==> config.mk <==
export PLATFORM = asap7
export DESIGN_NAME = cache_line_fsm
export DESIGN_NICKNAME = d
export VERILOG_FILES = /design/src/rtl/cache_pkg.sv /design/src/rtl/xfer_counter.sv /design/src/rtl/cache_line_fsm.sv
export SDC_FILE = /design/constraint.sdc
export NUM_CORES = 1
export LEC_CHECK = 0
export BUFFER_PORTS_ARGS = -buffer_cell BUFx2_ASAP7_75t_R
export CORE_MARGIN = 1.5
export CORE_UTILIZATION = 45
export CORNER = WC
export DETAILED_ROUTE_END_ITERATION = 8
export PLACE_DENSITY = 0.81
export SYNTH_ARGS = -nofsm -noshare
export SYNTH_HDL_FRONTEND = slang
export SYNTH_SLANG_ARGS = --single-unit
==> constraint.sdc <==
# times in ps, capacitances in fF
create_clock -name clk -period 460 [get_ports clk]
set_clock_uncertainty 5 [all_clocks]
set_input_delay 92 -clock clk [delete_from_list [all_inputs] [get_ports clk]]
set_output_delay 92 -clock clk [all_outputs]
set_load 1 [all_outputs]
==> src/rtl/cache_pkg.sv <==
// cache_pkg: shared definitions for the cache-line controller.
//   state_e      controller state encoding (IDLE=0, HIT=1, WRITEBACK=2, FILL=3, ERROR=4)
//   SramSrcCpu   SRAM write data taken from the CPU
//   SramSrcMem   SRAM write data taken from the SDRAM controller
package cache_pkg;

  typedef enum logic [2:0] {
    StIdle      = 3'd0,
    StHit       = 3'd1,
    StWriteback = 3'd2,
    StFill      = 3'd3,
    StError     = 3'd4
  } state_e;

  localparam logic SramSrcCpu = 1'b0;
  localparam logic SramSrcMem = 1'b1;

endpackage

==> src/rtl/xfer_counter.sv <==
// xfer_counter: word index and stall counter for one line transfer.
//   clk, rst        clock, asynchronous active-high reset
//   i_clear         force both counters to zero
//   i_ack, i_strb   SDRAM handshake; an ack only counts while strobe is high
//   o_word_offset   word index of the current transfer
//   o_last_word     word_offset is at the final word of the line
//   o_timeout       this stalled cycle brings wait_cnt up to TIMEOUT
module xfer_counter #(
  parameter int unsigned WORDS_PER_LINE = 16,
  parameter int unsigned OFF_W          = $clog2(WORDS_PER_LINE),
  parameter int unsigned TIMEOUT        = 255
) (
  input  logic             clk,
  input  logic             rst,
  input  logic             i_clear,
  input  logic             i_ack,
  input  logic             i_strb,
  output logic [OFF_W-1:0] o_word_offset,
  output logic             o_last_word,
  output logic             o_timeout
);

  localparam int unsigned WaitW = (TIMEOUT > 0) ? $clog2(TIMEOUT + 1) : 1;
  localparam logic [OFF_W-1:0] LastOff  = OFF_W'(WORDS_PER_LINE - 1);
  localparam logic [WaitW-1:0] WaitMax  = WaitW'(TIMEOUT);
  localparam logic [WaitW-1:0] WaitLast = WaitW'(TIMEOUT - 1);

  logic [OFF_W-1:0] r_offset;
  logic [WaitW-1:0] r_wait;
  logic             w_take;

  assign w_take = i_strb & i_ack;

  // Offset stops at the last word; only i_clear brings it back to zero.
  always_ff @(posedge clk or posedge rst) begin
    if (rst) begin
      r_offset <= '0;
    end else if (i_clear) begin
      r_offset <= '0;
    end else if (w_take && (r_offset != LastOff)) begin
      r_offset <= r_offset + 1'b1;
    end
  end

  // Counts stalled strobe cycles, saturating at TIMEOUT.
  always_ff @(posedge clk or posedge rst) begin
    if (rst) begin
      r_wait <= '0;
    end else if (i_clear || w_take) begin
      r_wait <= '0;
    end else if (i_strb && (r_wait != WaitMax)) begin
      r_wait <= r_wait + 1'b1;
    end
  end

  assign o_word_offset = r_offset;
  assign o_last_word   = (r_offset == LastOff);
  assign o_timeout     = (TIMEOUT != 0) && i_strb && !i_ack && (r_wait == WaitLast);

endmodule

==> src/rtl/cache_line_fsm.sv <==
// cache_line_fsm: cache-line controller between CPU, tag/SRAM array and SDRAM.
//   clk, rst                          clock, asynchronous active-high reset
//   cpu_req, cpu_wr                   CPU request and direction
//   hit, line_valid, line_dirty       tag-store status of the indexed line
//   mem_ack                           SDRAM moved one word this cycle
//   rdy                               request complete (pulse)
//   wen_sram, sram_src_sel            SRAM write enable and data source
//   cpu_out_sel                       return SRAM data to the CPU
//   mem_strb, mem_wr                  SDRAM request and direction (1 = write-back)
//   word_offset                       word index of the current transfer
//   set_dirty, clr_dirty, set_valid, tag_wr  status-update pulses
//   busy, err                         controller not idle; SDRAM timeout pulse
module cache_line_fsm
  import cache_pkg::*;
#(
  parameter int unsigned WORDS_PER_LINE = 16,
  parameter int unsigned OFF_W          = $clog2(WORDS_PER_LINE),
  parameter int unsigned TIMEOUT        = 255
) (
  input  logic             clk,
  input  logic             rst,
  input  logic             cpu_req,
  input  logic             cpu_wr,
  input  logic             hit,
  input  logic             line_valid,
  input  logic             line_dirty,
  input  logic             mem_ack,
  output logic             rdy,
  output logic             wen_sram,
  output logic             sram_src_sel,
  output logic             cpu_out_sel,
  output logic             mem_strb,
  output logic             mem_wr,
  output logic [OFF_W-1:0] word_offset,
  output logic             set_dirty,
  output logic             clr_dirty,
  output logic             set_valid,
  output logic             tag_wr,
  output logic             busy,
  output logic             err
);

  state_e r_state, w_state_next;
  logic   r_wr;
  logic   w_strb, w_clear, w_last, w_timeout;

  // Kept out of the decode block so the counter's timeout does not look like a loop.
  assign w_strb   = (r_state == StWriteback) || (r_state == StFill);
  assign mem_strb = w_strb;
  assign busy     = (r_state != StIdle);

  xfer_counter #(
    .WORDS_PER_LINE(WORDS_PER_LINE),
    .OFF_W         (OFF_W),
    .TIMEOUT       (TIMEOUT)
  ) u_xfer_counter (
    .clk          (clk),
    .rst          (rst),
    .i_clear      (w_clear),
    .i_ack        (mem_ack),
    .i_strb       (w_strb),
    .o_word_offset(word_offset),
    .o_last_word  (w_last),
    .o_timeout    (w_timeout)
  );

  always_ff @(posedge clk or posedge rst) begin
    if (rst) begin
      r_state <= StIdle;
      r_wr    <= 1'b0;
    end else begin
      r_state <= w_state_next;
      if ((r_state == StIdle) && cpu_req) begin
        r_wr <= cpu_wr;
      end
    end
  end

  always_comb begin
    w_state_next = r_state;
    w_clear      = 1'b0;
    rdy          = 1'b0;
    wen_sram     = 1'b0;
    sram_src_sel = SramSrcCpu;
    cpu_out_sel  = 1'b0;
    mem_wr       = 1'b0;
    set_dirty    = 1'b0;
    clr_dirty    = 1'b0;
    set_valid    = 1'b0;
    tag_wr       = 1'b0;
    err          = 1'b0;
    unique case (r_state)
      StIdle: begin
        w_clear = 1'b1;
        if (cpu_req) begin
          if (hit) begin
            w_state_next = StHit;
          end else if (line_valid && line_dirty) begin
            w_state_next = StWriteback;
          end else begin
            w_state_next = StFill;
          end
        end
      end
      StHit: begin
        rdy          = 1'b1;
        cpu_out_sel  = 1'b1;
        wen_sram     = r_wr;
        set_dirty    = r_wr;
        w_clear      = 1'b1;
        w_state_next = StIdle;
      end
      StWriteback: begin
        mem_wr = 1'b1;
        if (mem_ack && w_last) begin
          clr_dirty    = 1'b1;
          w_clear      = 1'b1;
          w_state_next = StFill;
        end else if (w_timeout) begin
          w_clear      = 1'b1;
          w_state_next = StError;
        end
      end
      StFill: begin
        sram_src_sel = SramSrcMem;
        wen_sram     = mem_ack;
        if (mem_ack && w_last) begin
          set_valid    = 1'b1;
          tag_wr       = 1'b1;
          w_clear      = 1'b1;
          w_state_next = StHit;  // replay the CPU op against the new line
        end else if (w_timeout) begin
          w_clear      = 1'b1;
          w_state_next = StError;
        end
      end
      StError: begin
        err          = 1'b1;
        rdy          = 1'b1;
        w_clear      = 1'b1;
        w_state_next = StIdle;
      end
      default: begin
        w_state_next = StIdle;
      end
    endcase
  end

endmodule

==> results of run 1 <==
-- per-stage QoR --
step / std cells / TNS [ps] / setup WS (ps) / instance area, um2
3_3_place_gp: 187 / 0 / 38.93 / 17.96
6_report: 196 / -48.93 / -18.72 / 18.66
2_1_floorplan: 128 / 0 / 30.50 / 15.59
3_5_place_dp: 187 / 0 / 26.76 / 17.96
5_1_grt: 196 / -111.6 / -27.36 / 18.66
4_1_cts: 196 / -25.83 / -11.02 / 18.66
-- placed cells by master, fill, tap and decap left out, types with 6 or more instances in the layout --
cell / instances
OAI21x1: 8
INVx1: 15
OR3x1: 9
NOR2x1: 6
TIEHIx1: 16
OR2x2: 6
BUFx2: 33
DFFASRHQNx1: 16
AND4x1: 7
AND3x1: 8
-- synth_stat cells (3+ instances only) --
master / n / area share
AO21x1: 3 / 0.018
DFFASRHQNx1: 16 / 0.41
NAND2x1: 3 / 0.018
OAI21x1: 8 / 0.063
OR3x1: 9 / 0.053
NOR2x1: 6 / 0.035
AND4x1: 7 / 0.048
OA21x2: 3 / 0.021
OR4x2: 3 / 0.023
OR4x1: 3 / 0.021
OR2x2: 6 / 0.035
INVx1: 15 / 0.044
OR5x1: 4 / 0.031
BUFx2: 4 / 0.020
AND3x1: 8 / 0.047
-- what timing repair did --
action / 4_1_cts / 5_1_grt
pin swaps: 3 / 0
setup buffers: 6 / 0
endpoints found under the setup margin: 4 / 6
hold buffers: 0 / 0
resized for setup: 3 / 0
-- worst max path at each step --
stage               slack (ps)         to
CTS                        -11     tag_wr
global route               -27     tag_wr
floorplan                   30     tag_wr
global placement            39  set_valid
finish                     -19     tag_wr
detailed placement          27     tag_wr
-- power by group through the flow --
stage               sequential, mW  clock, mW  combinational, mW
floorplan                   0.0448          0             0.0579
global route                0.0442     0.0162             0.0769
detailed placement          0.0457          0             0.0684
CTS                         0.0435     0.0151             0.0731
global placement            0.0452          0             0.0681
finish                      0.0438     0.0145             0.0731
-- area by class of cell --
type / instances / area [um2] / share of cell area
tie cells: 16 / 0.6998 / 0.03750
repair buffers: 33 / 2.449 / 0.1312
inverters: 15 / 0.6561 / 0.03516
well taps: 40 / 1.166 / 0.06250
clock buffers: 3 / 0.2187 / 0.01172
multi-input cells: 73 / 7.407 / 0.3969
flip-flops and latches: 16 / 6.065 / 0.3250
-- registers in the layout, summed over array words and instances, names as in the netlist --
signal / flops
u_xfer_counter.r_wait: 8
u_xfer_counter.o_word_offset: 4
r_state: 3
r_wr: 1
-- cell families after synthesis --
kind of cell           synth area share
buffers and inverters           0.09473
other                          0.002930
AND/OR/NAND/NOR                  0.3496
flip-flops                       0.4063
AO/OA/AOI/OAI                    0.1357
XOR/XNOR                        0.01074
-- layer usage --
metal  track usage  part of all wire  vias to the layer above
M7               0                 0                        -
M6               0                 0                        0
M5         0.02406             0.057                        0
M4         0.02021              0.11                       24
M3          0.1078              0.53                      106
M2         0.09891              0.30                      650
M1               -                 -                      467
==> impl_metrics.yaml, run 1 <==
run_status:
  violations: "setup timing"
  outcome: "complete, but fails checks"
critical_path:
  cp_top_family: "simple AND/OR/NAND/NOR gates"
  crit_arrival_ps: 382
  cp_slowest_stage_delay_ps: 104
  slowest_stage: "DFFASRHQNx1"
  worstPathCellList: "OR3x1 > OR5x1 > NOR2x1 > BUFx3"
  r2r_cells: 4
  crit_type: "reg2out"
  rrSetupSlack_ps: 42
  worstPathRequired_ps: 363
  cp-startpoint: "u_xfer_counter.o_word_offset[1]"
  crit_buf_inv: 1
  path_max_fanout: 4
  cp-start-kind: "flip-flop"
  crit_cells: 4
  rr_endpoint: "u_xfer_counter.o_word_offset[2]"
  r2r_start: "u_xfer_counter.r_wait[2]"
  crit_path_end_kind: "primary output"
global_routing:
  grt_pass1_vias: 1164
  overflow: 0
  grt_pass1_wl_um: 519
  grt_max_degree: 17
  grtUsageTotal: 0.05133
sta:
  hold_viol: 0
  clock.fmax_mhz: 2089
  fin_ws_ps: -18.72
  worstMarginPinSlew_ps: 208.1
  drv_slew: 0
  min_period_over_period: 1.041
  rsz0062_at_grt: "true"
  period_minus_slack_ps: 478.7
  relSlewSlack: 0.3498
  finalSetupViolCount: 5
  hold_slack_ps: 56.15
logic_synthesis:
  syn_area_um2: 14.93
  ys_ff_latch: 16
  yosys_warnings: 1
  dominantRegCellSynth: "DFFASRHQNx1"
  synth_area_per_cell_um2: 0.1321
  ys_seq_area_frac: 0.4063
  async_flop_share: 1.000
  syn_inst: 113
  ys_types: 28
detailed_routing:
  m3_length_um: 167
  wl_m4_um: 34
  final_antenna_net_count: 0
  wirelength_um: 316
  drt_first_pass_iters: 2
  drtIter0Drc: 36
  num_vias: 1247
  via_per_inst: 6.362
  wire_per_inst_um: 1.612
  route.detailed.drc: 0
  wl_m2_um: 95
place:
  portBuffers: 23
  dp_hpwl_um: 241.6
  finalWeightedCongestion: 0.5111
worst_hold_path:
  hp-class: "in2reg"
  holdPathStages: 2
  worstHoldStart: "cpu_req"
  hold_end: "r_state[0]"
layout:
  area_growth_pct: 25.00
  fillers: 152
  antenna-diode-count: 0
  layout-drive-gt1-share: 0.3590
  nets: 166
  post-route-util: 0.6038
power:
  power_frac_comb: 0.556
  p_per_area_nw_per_um2: 7036
  leakagePower_nw: 198.5
  internal_power_mw: 0.07695
  p_total_mw: 0.1313
  vdd_drop_max_v: 0.003349
  pwr-share-seq: 0.333
  sw_frac_of_total: 0.4124
  power_switching_mw: 0.05415
  pwr-share-clk: 0.110
floorplanning:
  rows: 20
  initial_utilization: 0.4830
  fp.dieH_um: 8.760
  die_w_um: 8.760
  ios: 24
  die-area_um2: 76.74
  coreArea_um2: 30.91
clock_network:
  cts_num_sinks: 16
  cts.path.max_buffers: 2
  h-tree-depth: 1
  cts_root_buf: "BUFx2"
  cts_buffers: 3
  clk_latency_ps: 63
  clk_pin_slew_ps: 41
  cts_tree: "done"
flow_run:
  timing.max_cap.violations: 0
Power figures use the tool's default switching activity.
==> run 2: changes to the inputs <==
--- a/config.mk
+++ b/config.mk
@@ -13,4 +13,7 @@
 export PLACE_DENSITY = 0.81
 export SYNTH_ARGS = -nofsm -noshare
 export SYNTH_HDL_FRONTEND = slang
+export SYNTH_HIERARCHICAL = 1
+export SYNTH_MINIMUM_KEEP_SIZE = 0
 export SYNTH_SLANG_ARGS = --single-unit
+export TNS_END_PERCENT = 30
==> run 2 against run 1 <==
Against the previous run:
- the run now ends clean
- cell count grew 8.7%
- via count is 1.1% lower
- die area down 0.98%
- maximum frequency is 5.6% higher
- utilization increased by 4.1 points
- synthesized area shrank 1.5%
- power up 14%
- critical path depth is 4 higher
- clock-buffer cell count increased by 1
- synthesized cell count up 1.8%
- first-iteration DRC count is 69% lower
- non-clock buffer count increased by 14
- critical endpoint is now u_xfer_counter/o_word_offset[2]
- largest cell class unchanged
- largest power group unchanged
==> impl_metrics.yaml, run 2 <==
global_routing:
  grtUsageTotal: 0.04932
  grt_pass1_vias: 1155
  overflow: 0
  grt_max_degree: 13
  grt_pass1_wl_um: 497
critical_path:
  worstPathCellList: "OR4x1 > NOR2x1 > AND4x2 > AO21x1 > AO21x2 > AO21x1 > AO21x1 > OA211x2"
  cp-start-kind: "flip-flop"
  r2r_start: "u_xfer_counter/r_wait[7]"
  worstPathRequired_ps: 494
  crit_type: "reg2reg"
  critPathMostFrequentCell: "AO21x1"
  cp_top_family: "compound AO/OA/AOI/OAI gates"
  cp_slowest_stage_delay_ps: 102
  endpoint: "u_xfer_counter/o_word_offset[2]"
  path_max_fanout: 5
  rr_endpoint: "u_xfer_counter/o_word_offset[2]"
  r2r_cells: 8
  slowest_stage: "DFFASRHQNx1"
  crit_buf_inv: 0
  cp-startpoint: "u_xfer_counter/r_wait[7]"
  rrSetupSlack_ps: 7
  crit_arrival_ps: 488
  crit_cells: 8
  crit_path_end_kind: "flip-flop"
floorplanning:
  coreArea_um2: 30.62
  rows: 20
  ios: 24
  die_w_um: 8.717
  fp.dieH_um: 8.717
  initial_utilization: 0.4805
  die-area_um2: 75.99
clock_network:
  h-tree-depth: 1
  clk_pin_slew_ps: 43
  cts_tree: "done"
  cts.path.max_buffers: 2
  cts_root_buf: "BUFx2"
  clk_latency_ps: 65
  cts_buffers: 3
  cts_num_sinks: 16
layout:
  regMostFlops: "u_xfer_counter/r_wait"
  largest_register_ffs: 8
  final_cells: 213
  nets: 182
  post-route-util: 0.6448
  area_growth_pct: 34.19
  mostFrequentLayoutCells: "BUFx2, INVx1, DFFASRHQNx1, TIEHIx1, AND3x1"
  antenna-diode-count: 0
  layout-drive-gt1-share: 0.4682
  finalInstanceArea_um2: 19.74
  layout_commonest_cell: "BUFx2"
place:
  portBuffers: 23
  dp_cells: 198
  post_dp_cell_area_um2: 18.53
  dp_hpwl_um: 248.4
  finalWeightedCongestion: 0.4788
logic_synthesis:
  synth_top_area_cell: "DFFASRHQNx1"
  synth_area_per_cell_um2: 0.1279
  post-synth-top-area-fraction: 0.4123
  synth_common_cells: "INVx1, DFFASRHQNx1, AND3x1"
  syn_area_um2: 14.71
  yosys-top-cells-area: "DFFASRHQNx1, INVx1, OA211x2"
  syn_inst: 115
  ys_ff_latch: 16
  async_flop_share: 1.000
  ys_types: 30
  synth_most_common_cell: "INVx1"
  yosys_warnings: 33
  dominantRegCellSynth: "DFFASRHQNx1"
  ys_seq_area_frac: 0.4123
detailed_routing:
  num_vias: 1233
  wl_m2_um: 110
  route.detailed.drc: 0
  via_per_inst: 5.789
  wl_m4_um: 22
  final_antenna_net_count: 0
  drtIter0Drc: 11
  drt_first_pass_iters: 2
  m3_length_um: 161
  wire_per_inst_um: 1.451
  wirelength_um: 309
sta:
  period_minus_slack_ps: 453.4
  min_period_over_period: 0.9856
  hold_viol: 0
  relSlewSlack: 0.5003
  worstMarginPinSlew_ps: 159.9
  drv_slew: 0
  setup_tns_ps: 0
  clock.fmax_mhz: 2206
  finalSetupViolCount: 0
power:
  p_per_area_nw_per_um2: 7557
  leakagePower_nw: 218.8
  vdd_drop_max_v: 0.005491
  p_total_mw: 0.1492
worst_hold_path:
  hp-class: "in2async"
run_status:
  outcome: "finished, final reports clean"
flow_run:
  timing.max_cap.violations: 0
-- run 2: kinds of logic after synthesis --
family	Yosys count	synth area share
AOI/OAI and AO/OA	25	0.1913
buffers and inverters	30	0.1120
and+or+nand+nor	41	0.2676
DFF	16	0.4123
xor gates and xnor gates	1	0.01090
other	2	0.005946
-- run 2: final cells by class --
class / instances / area [um2]
Timing Repair Buffer: 47 / 3.426
Tap cell: 40 / 1.166
Inverter: 23 / 1.050
Fill cell: 163 / 10.88
Clock buffer: 4 / 0.3937
Multi-Input combinational cell: 67 / 6.940
Tie cell: 16 / 0.6998
Sequential cell: 16 / 6.065
-- run 2: through the flow --
stage / hold WS, ps / setup WS, ps
after floorplan: 71.59 / -40.52
after global placement: 103.3 / 16.46
after detailed placement: 103.8 / 9.618
after CTS: 27.27 / 1.774
after global routing: 25.35 / -1.590
final: 27.98 / 6.619
-- run 2: timing repair --
| action | in CTS | in global routing |
|---|---|---|
| resized for setup | 1 | 0 |
| endpoints found under the setup margin | 3 | 4 |
| hold buffers | 0 | 0 |
| pin swaps | 1 | 3 |
| cloned | 0 | 0 |
| setup buffers | 3 | 8 |
-- run 2: worst min path at each step --
stage	startpoint	end	slack [ps]	cells past startpoint
2_1_floorplan	rst	r_state[0]	72	1
3_3_place_gp	rst	r_state[0]	103	2
3_5_place_dp	rst	r_state[1]	104	2
4_1_cts	rst	r_state[2]	27	2
5_1_grt	rst	r_state[2]	25	2
6_report	rst	r_wr	28	2
-- run 2: power breakdown --
group	internal [mW]	total [mW]	switching [mW]
Clock	0.0109	0.0210	0.0101
Combinational	0.0453	0.0841	0.0386
Sequential	0.0383	0.0441	0.00576
-- run 2: per-layer routing --
layer	vias to the layer above	global-route usage	part of all wire
M5	0	0.02256	0.045
M4	19	0.01586	0.071
M2	668	0.09592	0.36
M6	0	0	0
M3	65	0.1051	0.52
M1	481	-	-
M7	-	0	0
==> run 3: changes to the inputs <==
--- a/config.mk
+++ b/config.mk
@@ -6,11 +6,12 @@
 export NUM_CORES = 1
 export LEC_CHECK = 0
 export BUFFER_PORTS_ARGS = -buffer_cell BUFx2_ASAP7_75t_R
+export CAP_MARGIN = 5
 export CORE_MARGIN = 1.5
 export CORE_UTILIZATION = 45
 export CORNER = WC
 export DETAILED_ROUTE_END_ITERATION = 8
-export PLACE_DENSITY = 0.81
+export PLACE_DENSITY = 0.69
 export SYNTH_ARGS = -nofsm -noshare
 export SYNTH_HDL_FRONTEND = slang
 export SYNTH_HIERARCHICAL = 1
==> run 3 against run 2 <==
Against the previous run:
- wire length fell by 7.8%
- clock-buffer cell count fell by 1
- global-route usage fell by 0.38 points
- clock power fell by 33%
- die area did not move
- critical path depth fell by 3
- sequential power rose by 2%
- cell count fell by 2.8%
- flip-flop and latch count did not move
- critical path type is now reg2out
==> impl_metrics.yaml, run 3 (synthesis results as in run 2) <==
sta:
  worstMarginPinSlew_ps: 161.7
  clock.fmax_mhz: 2226
  hold_viol: 0
  drv_slew: 0
  relSlewSlack: 0.4946
  rsz0062_at_grt: "true"
  setup_tns_ps: 0
  min_period_over_period: 0.9764
  finalSetupViolCount: 0
  period_minus_slack_ps: 449.1
global_routing:
  grt_pass1_wl_um: 467
  grt_pass1_vias: 1096
  overflow: 0
  grtUsageTotal: 0.04557
  grt_max_degree: 13
power:
  pwr-share-seq: 0.320
  power_frac_comb: 0.580
  p_per_area_nw_per_um2: 7287
  pwr-share-clk: 0.101
  vdd_drop_max_v: 0.004059
  leakagePower_nw: 210.7
  internal_power_mw: 0.08727
  p_total_mw: 0.1403
  power_switching_mw: 0.05287
  sw_frac_of_total: 0.3767
floorplanning:
  rows: 20
  die_w_um: 8.717
  initial_utilization: 0.4805
  ios: 24
  die-area_um2: 75.99
  coreArea_um2: 30.62
  fp.dieH_um: 8.717
critical_path:
  cp-start-kind: "flip-flop"
  crit_arrival_ps: 352
  crit_path_end_kind: "primary output"
  worstPathRequired_ps: 363
  path_max_fanout: 4
  crit_type: "reg2out"
layout:
  largest_register_ffs: 8
  area_growth_pct: 30.92
  post-route-util: 0.6290
  layout-drive-gt1-share: 0.4491
  mostFrequentLayoutCells: "BUFx2, INVx1, DFFASRHQNx1, TIEHIx1, AND3x1"
  regMostFlops: "u_xfer_counter/r_wait"
  fillers: 194
  antenna-diode-count: 0
  nets: 177
  layout_commonest_cell: "BUFx2"
  final_cells: 207
detailed_routing:
  wire_per_inst_um: 1.377
  drt_first_pass_iters: 2
  route.detailed.drc: 0
  via_per_inst: 5.700
  final_antenna_net_count: 0
  wirelength_um: 285
  drtIter0Drc: 20
  num_vias: 1180
clock_network:
  cts_root_buf: "BUFx2"
  cts.path.max_buffers: 2
  clk_pin_slew_ps: 41
  cts_num_sinks: 16
  cts_buffers: 3
  h-tree-depth: 1
  cts_tree: "done"
  cts_hold_buf: 0
  clk_latency_ps: 63
flow_run:
  timing.max_cap.violations: 0
run_status:
  outcome: "finished, final reports clean"
worst_hold_path:
  hp-class: "in2async"
place:
  dp_cells: 197
  portBuffers: 23
  dp_hpwl_um: 227.1
  finalWeightedCongestion: 0.4965
## run 3: metrics by stage
stage / setup slack, ps / instance area [um2] / hold WS (ps)
final: 10.86 / 19.26 / 30.23
after global routing: -1.902 / 19.26 / 26.42
after CTS: 5.866 / 18.91 / 29.31
after detailed placement: 11.32 / 18.46 / 88.43
after global placement: 14.44 / 18.46 / 89.22
after floorplan: -40.52 / 15.35 / 71.59
## run 3: cell type report
cell class / instances / area (um2) / area share
clock buffer: 3 / 0.2187 / 0.01136
timing repair buffer: 42 / 3.062 / 0.1590
multi-input combinational: 67 / 6.998 / 0.3634
sequential: 16 / 6.065 / 0.3149
tie: 16 / 0.6998 / 0.03634
inverter: 23 / 1.050 / 0.05450
tap: 40 / 1.166 / 0.06056
## run 3: path summary, 6_finish.rpt
kind | end | slack (ps) | cells past startpoint | startpoint
max | tag_wr | 11 | 5 | u_xfer_counter/o_word_offset[2]
min | r_wr | 30 | 2 | rst
max reg2reg | u_xfer_counter/r_wait[3] | 13 | 8 | u_xfer_counter/r_wait[6]
min reg2reg | u_xfer_counter/r_wait[7] | 102 | 2 | u_xfer_counter/r_wait[7]
max in group asynchronous | u_xfer_counter/r_wait[2] | 351 | 2 | rst
min in group clk | r_wr | 55 | 2 | cpu_wr
## run 3: critical path, cell delays in order, from the launching register on
cell and delay, ps:
DFFASRHQNx1 102, OR4x1 73, INVx2 22, AND2x4 33, AND2x2 31, BUFx2 28
## run 3: metal layers
metal / global-route usage / wire length (um) / share of wire / vias up
M1: - / - / - / 470
M2: 0.1014 / 103 / 0.36 / 615
M3: 0.08949 / 141 / 0.49 / 77
M4: 0.01745 / 29 / 0.10 / 18
M5: 0.01396 / 10 / 0.035 / 0
M6: 0 / 0 / 0 / 0
M7: 0 / 0 / 0 / -
## run 3: power by group through the flow
| stage | registers [mW] | logic, mW | clock network (mW) |
|---|---|---|---|
| CTS | 0.0450 | 0.0789 | 0.0145 |
| finish | 0.0449 | 0.0813 | 0.0141 |
| floorplan | 0.0489 | 0.0557 | 0 |
| detailed placement | 0.0465 | 0.0759 | 0 |
| global route | 0.0457 | 0.0854 | 0.0157 |
| global placement | 0.0462 | 0.0751 | 0 |
## run 3: repair_timing
item,CTS,global route
setup endpoints to repair,3,5
setup buffers,3,4
pin swaps,1,2
gates cloned,0,0
gates resized for setup,1,1
